===== config.mk =====
export PLATFORM = ihp-sg13g2
export DESIGN_NAME = force_array_ctrl
export DESIGN_NICKNAME = d
export VERILOG_FILES = /design/src/rtl/force_array_ctrl.sv
export SDC_FILE = /design/constraint.sdc
export NUM_CORES = 1
export LEC_CHECK = 0
export BUFFER_PORTS_ARGS = -buffer_cell sg13g2_buf_2
export CELL_PAD_IN_SITES_DETAIL_PLACEMENT = 0
export CELL_PAD_IN_SITES_GLOBAL_PLACEMENT = 1
export CORE_AREA = 22 22 127 130
export DETAILED_ROUTE_END_ITERATION = 10
export DIE_AREA = 0 0 149 152
export PLACE_DENSITY = 0.76
export SYNTH_ARGS = -nofsm -noshare
export SYNTH_HDL_FRONTEND = slang
export SYNTH_SLANG_ARGS = --single-unit

===== constraint.sdc =====
create_clock -name clk -period 1.6 [get_ports clk]
set_input_delay 0.16 -clock clk [delete_from_list [all_inputs] [get_ports clk]]
set_output_delay 0.16 -clock clk [all_outputs]
set_load 0.01 [all_outputs]

===== src/rtl/force_array_ctrl.sv =====
// Per-element force/release controller for an N-element forceable signal array.
// Commands apply immediately while en is high, arm while en is low, and a falling en sweeps all releases.
module force_array_ctrl #(
  parameter int unsigned N  = 8,
  parameter int unsigned W  = 1,
  parameter int unsigned IW = (N > 1) ? $clog2(N) : 1
) (
  input  logic               clk,
  input  logic               rst_n,
  input  logic               en,
  input  logic               cmd_valid,
  output logic               cmd_ready,
  input  logic [1:0]         cmd_op,
  input  logic [IW-1:0]      cmd_idx,
  input  logic [W-1:0]       cmd_value,
  output logic [N-1:0]       force_o,
  output logic [N*W-1:0]     force_value_o,
  output logic [N-1:0]       release_o,
  output logic               busy_o,
  output logic               err_o
);

  localparam int unsigned IW1 = IW + 1;

  localparam logic [1:0] OP_NOP         = 2'd0;
  localparam logic [1:0] OP_FORCE       = 2'd1;
  localparam logic [1:0] OP_RELEASE     = 2'd2;
  localparam logic [1:0] OP_RELEASE_ALL = 2'd3;

  typedef enum logic {
    ST_IDLE  = 1'b0,
    ST_SWEEP = 1'b1
  } state_e;

  state_e             state_q, state_d;
  logic               en_q;
  logic [N-1:0]       armed_q, armed_d;
  logic [N*W-1:0]     arm_val_q, arm_val_d;
  logic               apply_pend_q, apply_pend_d;
  logic [N-1:0]       force_q, force_d;
  logic [N*W-1:0]     fval_q, fval_d;
  logic [N-1:0]       rel_q, rel_d;
  logic               busy_q, busy_d;
  logic               err_q, err_d;

  logic               rise_c;
  logic               fall_c;
  logic               cmd_fire_c;
  logic               idx_ok_c;
  logic               start_sweep;
  logic [N-1:0]       sel;

  // Isolate the lowest set bit; the sweep releases in ascending index order.
  function automatic logic [N-1:0] lowest_bit(input logic [N-1:0] v);
    return v & (~v + N'(1));
  endfunction

  assign rise_c     = en & ~en_q;
  assign fall_c     = ~en & en_q;
  assign cmd_ready  = (state_q == ST_IDLE) & ~rise_c & ~fall_c & ~apply_pend_q;
  assign cmd_fire_c = cmd_valid & cmd_ready;
  assign idx_ok_c   = ({1'b0, cmd_idx} < IW1'(N));

  always_comb begin
    state_d      = state_q;
    armed_d      = armed_q;
    arm_val_d    = arm_val_q;
    apply_pend_d = apply_pend_q;
    force_d      = force_q;
    fval_d       = fval_q;
    rel_d        = '0;
    err_d        = 1'b0;
    start_sweep  = 1'b0;
    sel          = '0;

    case (state_q)
      ST_IDLE: begin
        // Bulk apply of armed elements on a rise or on a rise deferred from the sweep.
        if (rise_c || apply_pend_q) begin
          force_d = force_q | armed_q;
          for (int unsigned i = 0; i < N; i++) begin
            if (armed_q[i]) fval_d[i*W +: W] = arm_val_q[i*W +: W];
          end
          armed_d      = '0;
          apply_pend_d = 1'b0;
        end

        if (fall_c) start_sweep = 1'b1;

        if (cmd_fire_c) begin
          case (cmd_op)
            OP_FORCE: begin
              if (!idx_ok_c) begin
                err_d = 1'b1;
              end else begin
                for (int unsigned i = 0; i < N; i++) begin
                  if (cmd_idx == IW'(i)) begin
                    if (en) begin
                      force_d[i]         = 1'b1;
                      fval_d[i*W +: W]   = cmd_value;
                    end else begin
                      armed_d[i]         = 1'b1;
                      arm_val_d[i*W +: W] = cmd_value;
                    end
                  end
                end
              end
            end
            OP_RELEASE: begin
              if (!idx_ok_c) begin
                err_d = 1'b1;
              end else begin
                for (int unsigned i = 0; i < N; i++) begin
                  if (cmd_idx == IW'(i)) begin
                    force_d[i] = 1'b0;
                    armed_d[i] = 1'b0;
                    rel_d[i]   = 1'b1;
                  end
                end
              end
            end
            OP_RELEASE_ALL: start_sweep = 1'b1;
            OP_NOP:         ;
            default:        ;
          endcase
        end

        // The first sweep release is issued on entry so pulses line up with the busy window.
        if (start_sweep) begin
          sel     = lowest_bit(force_d);
          rel_d   = sel;
          force_d = force_d & ~sel;
          state_d = ST_SWEEP;
        end
      end

      ST_SWEEP: begin
        if (rise_c) apply_pend_d = 1'b1;
        sel     = lowest_bit(force_q);
        rel_d   = sel;
        force_d = force_q & ~sel;
        // Leave only after one sweep cycle with nothing left to release.
        if (force_q == '0 && rel_q == '0) state_d = ST_IDLE;
      end

      default: state_d = ST_IDLE;
    endcase

    busy_d = (state_d == ST_SWEEP);
  end

  always_ff @(posedge clk or negedge rst_n) begin
    if (!rst_n) begin
      state_q      <= ST_IDLE;
      en_q         <= 1'b0;
      armed_q      <= '0;
      arm_val_q    <= '0;
      apply_pend_q <= 1'b0;
      force_q      <= '0;
      fval_q       <= '0;
      rel_q        <= '0;
      busy_q       <= 1'b0;
      err_q        <= 1'b0;
    end else begin
      state_q      <= state_d;
      en_q         <= en;
      armed_q      <= armed_d;
      arm_val_q    <= arm_val_d;
      apply_pend_q <= apply_pend_d;
      force_q      <= force_d;
      fval_q       <= fval_d;
      rel_q        <= rel_d;
      busy_q       <= busy_d;
      err_q        <= err_d;
    end
  end

  assign force_o       = force_q;
  assign force_value_o = fval_q;
  assign release_o     = rel_q;
  assign busy_o        = busy_q;
  assign err_o         = err_q;

endmodule


# Yosys cells after proc, flatten, opt, wreduce, memory -nomap -nowiden
# Cells that the tools add are included.
[word_totals]
regBits = 43
inputBits = 10
out_inout_bits = 27
wordCells = 170
[classes]
n_addsub = 2
eq_ne = 12
n_mux = 106
bitwise_logic = 21
n_reduce_logical = 14
[op_table]
columns = ["op", "n"]
rows = [
  ["$mux W8", 12],
  ["$mux W1", 88],
  ["$pmux W8 S2", 4],
  ["$reduce_and A5 Y1", 8],
  ["$and A8 B8 Y8", 4],
  ["$not A8 Y8", 4],
  ["$add A8 B1 Y8 const B", 2],
  ["$logic_not A8 Y1", 2],
  ["$eq A3 B3 Y1 const B", 4],
  ["$or A8 B8 Y8", 1],
  ["$and A1 B1 Y1", 6],
  ["$eq A3 B2 Y1 const B", 2],
  ["$not A1 Y1", 6],
  ["$eq A2 B2 Y1 const B", 2],
  ["$ne A2 B1 Y1 const B", 2],
  ["$pmux W1 S2", 2],
  ["$eq A3 B1 Y1 const B", 1],
  ["$logic_not A3 Y1", 1],
  ["$eq A2 B1 Y1 const B", 1],
  ["$reduce_and A2 Y1", 1],
  ["$logic_and A1 B1 Y1", 1],
  ["$logic_or A1 B1 Y1", 1],
]

# Depth between registers and ports, before layout
# Gate-level depths: netlist (run 1).
[depth]
depth_word = 16
mapped_depth = 9

# Worst setup path after synthesis (run 1)
# OpenSTA, ideal clock, no wires.
[synth_path]
path_kind = "reg-to-reg"
startpoint = "register, netlist name busy_o"
endpoint = "register rel_q[7], in the netlist release_o[7]"
t_arrival_ns = 1.330
required_ns = 1.462
setup_slack_ns = 0.132
path_stages_with_launch = 9
n_path_buf = 1
synth_period_minus_slack_ns = 1.468
path_cell_list = "dfrbpq_1 > or2_1 > buf_4 > nor4_2 > and2_1 > o21ai_1 > nor3_2 > nand4_1 > a221oi_1"
[synth_lines]
columns = ["item", "line", "text"]
rows = [
  ["end signal, assigned", "172", "rel_q <= rel_d;"],
  ["end, declared", "42", "logic [N-1:0] rel_q, rel_d;"],
]

# Final worst setup path (run 1)
[layout_path]
startpoint = "register apply_pend_q"
endpoint = "register rel_q[6], in the netlist release_o[6]"
[layout_between]
elab_chain_len = 12
word_cells_on_any_way = 37
[layout_rtl]
columns = ["item", "line", "text"]
rows = [
  ["start, declared", "39", "logic apply_pend_q, apply_pend_d;"],
  ["start signal, assigned", "169", "apply_pend_q <= apply_pend_d;"],
  ["$logic_or A1 B1 Y1", "79", "if (rise_c || apply_pend_q) begin"],
  ["$mux W8", "79", ""],
  ["$mux W1", "98", "if (en) begin"],
  ["$mux W1", "97", "if (cmd_idx == IW'(i)) begin"],
  ["$pmux W8 S2", "91", "case (cmd_op)"],
  ["$mux W8", "90", "if (cmd_fire_c) begin"],
  ["$mux W8", "76", "case (state_q)"],
  ["$not A8 Y8", "55", "return v & (~v + N'(1));"],
  ["$add A8 B1 Y8", "55", ""],
  ["$and A8 B8 Y8", "55", ""],
  ["$mux W8 (*)", "129", "if (start_sweep) begin"],
  ["$pmux W8 S2 (*)", "76", ""],
  ["net rel_d[6]", "42", ""],
]
# The timed path passes the listed nets; every way through them passes the cells marked *. The select of a mux whose other input is x is not followed.
# A chain may end at the register's enable or synchronous reset.

==> flow_summary.ini, run 1 <==
[outcome]
status = finished clean

[route]
first_pass_iters = 4
drtIter0Drc = 107
remaining_drc_errors = 0
wl_um = 9180
viasPerCell = 5.92
ant_nets = 0
wl_per_cell_um = 25.0
num_vias = 2171

[pwr]
power_density_nw_per_um2 = 530
p_sw_frac = 0.245
p_switching_mw = 0.668
ir_drop_mv = 5.36
power_mw = 2.72
pwr-share-seq = 0.610
p_int_mw = 2.05
pwr-share-comb = 0.220
p_leak_nw = 387
pwr-share-clk = 0.171

[timing]
setup_viol = 0
post-route-period-util = 0.931
worst_slew_pin_slew_ns = 0.257
final-max-slew-violation-count = 0
layout_min_cycle_time_ns = 1.49
fin_skew_ns = 0.00627
fmax_ghz = 0.671
finalWorstSetupSlack_ns = 0.111
final_hold_viol_count = 0
holdWs_ns = 0.0457
max-slew-margin-rel = 0.898
drv_fanout = 0

[yosys]
synth-xor-area-share = 0.00332
yosys_warnings = 1
syn_nets = 289
synth_comb_area_leader = simple AND/OR/NAND/NOR gates
yosys.area_share.simple = 0.254
muxShareOfSynthArea = 0.0664
ys_seq_area_frac = 0.482
synth_most_common_cell = dfrbpq_1
netlist.area_leader.share = 0.482
synth_compound_area_frac = 0.158
syn_area_per_cell_um2 = 15.7
synthTopCellsByArea = dfrbpq_1 48%, mux2_1 6.6%, o21ai_1 6.0%, nand2_1 5.8%, nor2_1 4.3%
synth_ff_type = dfrbpq_1
syn_area_um2 = 4370
yosys.area.top_type = dfrbpq_1
yosys_register_bits = 43
synthCells = 279
synth_commonest_cells = 43 x dfrbpq_1, 35 x nand2_1, 29 x o21ai_1, 26 x nor2_1, 20 x a21oi_1
ys_types = 28

[grt]
antenna_found_initial = 0
busiest_layer = Metal2
grt_overflow_total = 0
grt_pass1_vias = 2211
use_metal2 = 0.148
metal3_usage = 0.0844
grt_max_degree = 9
grt_pass1_wl_um = 14000
track_usage = 0.0567
use_metal4 = 0.000801

[setup_path]
cp-start-kind = flip-flop
path_cells = or2_1 > nor4_2 > buf_2 > a22oi_1 > nor3_2 > buf_1 > nand4_1 > a22oi_1
slowest_delay_ns = 0.21
end_kind = flip-flop
crit_top_cell = a22oi_1
slowest_stage = dfrbpq_1
path_class = reg2reg
required_ns = 1.71
path_max_fanout = 8
arrival_ns = 1.60

[clock_tree]
cts_max_level = 3
clk_path_buf_depth = 2
cts_sinks = 43
ctsHoldBuffers = 0
path_clk_slew_ns = 0.05
cts-root-buf = buf_4
clock_latency_ns = 0.24
cts_tree = built
numCtsBuffers = 9

[cells_and_area]
final_layout_size_suffix_gt1_frac = 0.144
layout.cells.non_filler = 367
layout.nets = 374
area_growth_pct = 17.6
fin_area_um2 = 5140
n_antenna_cell = 0

[placement]
port_buffers = 35
dp.cells = 347
place_congestion = 0.479
postPlaceCellArea_um2 = 4920
pre_cts_ws_ns = 0.0131
dp_hpwl_um = 7450

[min_path]
hp-class = in2reg

[flow_run]
drv_cap = 0

[die]
core_um2 = 11100
die-area_um2 = 22600
initial_utilization = 0.395
die_h_um = 152
rows = 28
n_tap_cell = 0
die_w_um = 149
ioPinCount = 37
## cell families after synthesis
family	count (synthesis)
simple gates	126
mux	16
buf+inv	23
flops	43
other cells	1
xor+xnor	1
compound gates	69
## layer usage
layer,part of all wire,routed length (µm),vias up
Metal3,0.42,3810,39
Metal4,0.022,206,0
Metal5,0,0,-
Metal2,0.56,5160,954
Metal1,-,-,1178
## placed cells by master (no fill, tap or decap), types with 10 or more instances in the layout
| master | instances |
|---|---|
| nor2_1 | 26 |
| and2_1 | 11 |
| mux2_1 | 16 |
| inv_1 | 17 |
| buf_2 | 39 |
| dfrbpq_1 | 43 |
| a21oi_1 | 20 |
| nand2b_1 | 10 |
| buf_1 | 46 |
| o21ai_1 | 29 |
| nand2_1 | 35 |
## path summary, 6_finish.rpt
path / start / to / slack, ns / cells after the start
max in group asynchronous: rst_n / force_value_o[4]$_DFFE_PN0N_ / 1.01 / 3
worst max register to register: apply_pend_q$_DFFE_PN0P_ / release_o[6]$_DFF_PN0_ / 0.11 / 8
min in group asynchronous: rst_n / apply_pend_q$_DFFE_PN0P_ / 0.30 / 2
worst min-delay path: en / en_q$_DFF_PN0_ / 0.05 / 1
worst min register to register: force_value_o[1]$_DFFE_PN0N_ / force_value_o[1]$_DFFE_PN0N_ / 0.30 / 2
worst max-delay path: apply_pend_q$_DFFE_PN0P_ / release_o[6]$_DFF_PN0_ / 0.11 / 8
## critical path, delay by kind of cell (launching register included)
family | cells | cell delay (ns)
AO/OA/AOI/OAI | 2 | 0.20
buffers and inverters | 2 | 0.29
AND/OR/NAND/NOR | 4 | 0.64
flip-flops | 1 | 0.21
## power by group through the flow
stage / combinational (mW) / sequential (mW) / clock (mW)
after detailed placement: 0.593 / 1.68 / 0
after floorplan: 0.341 / 1.69 / 0
final: 0.598 / 1.66 / 0.464
after global placement: 0.595 / 1.68 / 0
after global routing: 0.668 / 1.67 / 0.518
after CTS: 0.599 / 1.66 / 0.479
## flip-flops by register name, summed over array words and instances (netlist names)
register,flops
force_o,8
busy_o,1
release_o,8
apply_pend_q,1
armed_q,8
arm_val_q,8
force_value_o,8
en_q,1
## timing repair
action	CTS	global route
resized for setup	0	4
setup buffers	0	6
setup endpoints to repair	0	11
## stage by stage
step                      setup TNS (ns)   util
after floorplan                        0      -
after global placement                 0  0.445
after detailed placement               0  0.445
after CTS                              0  0.459
after global routing            -0.00861  0.464
final                                  0  0.464
## area by class of cell
class,instances,area [µm²]
Fill cell,700,5940
Multi-Input combinational cell,212,2110
Sequential cell,43,2110
Timing Repair Buffer,85,688
Clock buffer,9,131
Inverter,12,65.3
Clock inverter,5,27.2
Tie cell,1,7.26
Power figures use the tool's default switching activity.
==> run 2: changes to the inputs <==
--- a/config.mk
+++ b/config.mk
@@ -8,10 +8,10 @@
 export BUFFER_PORTS_ARGS = -buffer_cell sg13g2_buf_2
 export CELL_PAD_IN_SITES_DETAIL_PLACEMENT = 0
 export CELL_PAD_IN_SITES_GLOBAL_PLACEMENT = 1
-export CORE_AREA = 22 22 127 130
+export CORE_AREA = 22 22 122 125
 export DETAILED_ROUTE_END_ITERATION = 10
-export DIE_AREA = 0 0 149 152
-export PLACE_DENSITY = 0.76
+export DIE_AREA = 0 0 144 147
+export PLACE_DENSITY = 0.79
 export SYNTH_ARGS = -nofsm -noshare
 export SYNTH_HDL_FRONTEND = slang
 export SYNTH_SLANG_ARGS = --single-unit
==> constraint.sdc (replaced) <==
create_clock -name clk -period 1.4 [get_ports clk]
set_input_delay 0.14 -clock clk [delete_from_list [all_inputs] [get_ports clk]]
set_output_delay 0.14 -clock clk [all_outputs]
set_load 0.01 [all_outputs]
==> run 2 against run 1 <==
Net effect: the run now ends with negative setup slack unresolved; core utilization grew 7.8 points; non-clock buffer count grew 36; via count grew 7.0%; clock-buffer cell count grew 2; clock power grew 17%; flip-flop and latch count is the same; final cell count grew 10%; critical path type unchanged; largest cell class unchanged; largest power group unchanged.
==> flow_summary.ini, run 2 (same netlist as run 1, synthesis figures left out) <==
[timing]
finalWorstSetupSlack_ns = -0.00786
layout_min_cycle_time_ns = 1.41
final_hold_viol_count = 0
fin_skew_ns = 0.00676
drv_fanout = 0
holdWs_ns = 0.143
rsz0062_at_grt = yes
fmax_ghz = 0.710
final-max-slew-violation-count = 0
max-slew-margin-rel = 0.898
post-route-period-util = 1.01
finalSetupTns_ns = -0.0183
setup_viol = 3
worst_slew_pin_slew_ns = 0.256

[cells_and_area]
layout_common_cells = 74 x buf_1, 45 x buf_2, 41 x dfrbpq_1
final_common_cell = buf_1
utilization = 0.542
fillers = 602
n_antenna_cell = 0
area_growth_pct = 26.3
layout.nets = 410
final_layout_size_suffix_gt1_frac = 0.180

[clock_tree]
path_clk_slew_ns = 0.05
clk_path_buf_depth = 2
cts-root-buf = buf_4
cts_sinks = 43
clock_latency_ns = 0.24
cts_tree = built
cts_max_level = 3
numCtsBuffers = 9

[placement]
port_buffers = 35
place_congestion = 0.517
dp_hpwl_um = 7540

[route]
wl_um = 9500
wl_per_cell_um = 23.5
first_pass_iters = 4
num_vias = 2322
wl_metal2_um = 4970
drtIter0Drc = 133
ant_nets = 0
routed-wl-metal3_um = 4410
remaining_drc_errors = 0
wl_metal4_um = 118
viasPerCell = 5.73

[die]
rows = 27
die-area_um2 = 21200
initial_utilization = 0.429
n_tap_cell = 0
core_um2 = 10200
die_w_um = 144
die_h_um = 147
ioPinCount = 37

[grt]
grt_pass1_wl_um = 14800
grt_pass1_vias = 2464
track_usage = 0.0623
grt_max_degree = 9
grt_overflow_total = 0
antenna_found_initial = 0

[setup_path]
path_class = reg2reg
path_max_fanout = 7
end_kind = flip-flop
arrival_ns = 1.51
cp-start-kind = flip-flop
required_ns = 1.50

[pwr]
p_switching_mw = 0.777
ir_drop_mv = 5.70
p_leak_nw = 316
p_sw_frac = 0.245
pwr-share-clk = 0.171
power_density_nw_per_um2 = 575
pwr-share-comb = 0.232
p_int_mw = 2.40
pwr-share-seq = 0.596

[outcome]
violations = negative setup slack
status = complete, but fails checks

[flow_run]
drv_cap = 0

[min_path]
hp-class = in2async
## run 2: cell type report
class | instances | area [µm²] | area share
clock inverters | 5 | 27.2 | 0.00493
tie cells | 1 | 7.26 | 0.00131
clock buffers | 11 | 145 | 0.0263
repair buffers | 121 | 1010 | 0.183
flip-flops and latches | 43 | 2110 | 0.382
multi-input cells | 212 | 2160 | 0.391
inverters | 12 | 65.3 | 0.0118
## run 2: final timing paths
check	startpoint	to	slack, ns	depth (start not counted)
worst min-delay path	rst_n	arm_val_q[1]$_DFFE_PN0P_	0.14	1
worst max-delay path	en_q$_DFF_PN0_	force_o[7]$_DFF_PN0_	-0.008	9
min in group clk	cmd_value	arm_val_q[7]$_DFFE_PN0P_	0.14	2
worst min register to register	force_value_o[1]$_DFFE_PN0N_	force_value_o[1]$_DFFE_PN0N_	0.29	2
max in group asynchronous	rst_n	armed_q[6]$_DFFE_PN0N_	0.87	3
worst max register to register	en_q$_DFF_PN0_	force_o[7]$_DFF_PN0_	-0.008	9
## run 2: routing by layer
metal	vias to the layer above	share of wire	track usage
Metal1	1264	-	-
Metal2	1042	0.52	0.159
Metal3	16	0.46	0.0983
Metal4	0	0.012	0
Metal5	-	0	0
## run 2: critical path, cell delays in order, from the launching register on
cell,delay [ns]
dfrbpq_2,0.20
xor2_1,0.11
nor4_2,0.19
buf_2,0.15
buf_8,0.09
and2_1,0.09
a21o_1,0.10
buf_1,0.08
and4_1,0.18
a221oi_1,0.08
## run 2: timing repair
action                                  4_1_cts  5_1_grt
setup buffers                                 5        8
endpoints found under the setup margin        9       12
pin swaps                                     6       12
endpoints found under the hold margin         1        0
resized for setup                             7       10
hold buffers                                  1        0
## run 2: power groups by stage
| stage | clock network (mW) | registers (mW) | logic [mW] |
|---|---|---|---|
| floorplan | 0 | 1.93 | 0.390 |
| global placement | 0 | 1.91 | 0.707 |
| detailed placement | 0 | 1.92 | 0.711 |
| CTS | 0.562 | 1.89 | 0.735 |
| global route | 0.613 | 1.90 | 0.815 |
| finish | 0.543 | 1.89 | 0.738 |
## run 2: stage by stage
stage,power (mW),area [µm²],setup WS [ns],instances
2_1_floorplan,2.32,4370,-0.0571,279
3_3_place_gp,2.62,5170,-0.0497,376
3_5_place_dp,2.63,5170,-0.103,376
4_1_cts,3.19,5430,-0.00521,398
5_1_grt,3.33,5520,-0.101,405
6_report,3.17,5520,-0.00786,405
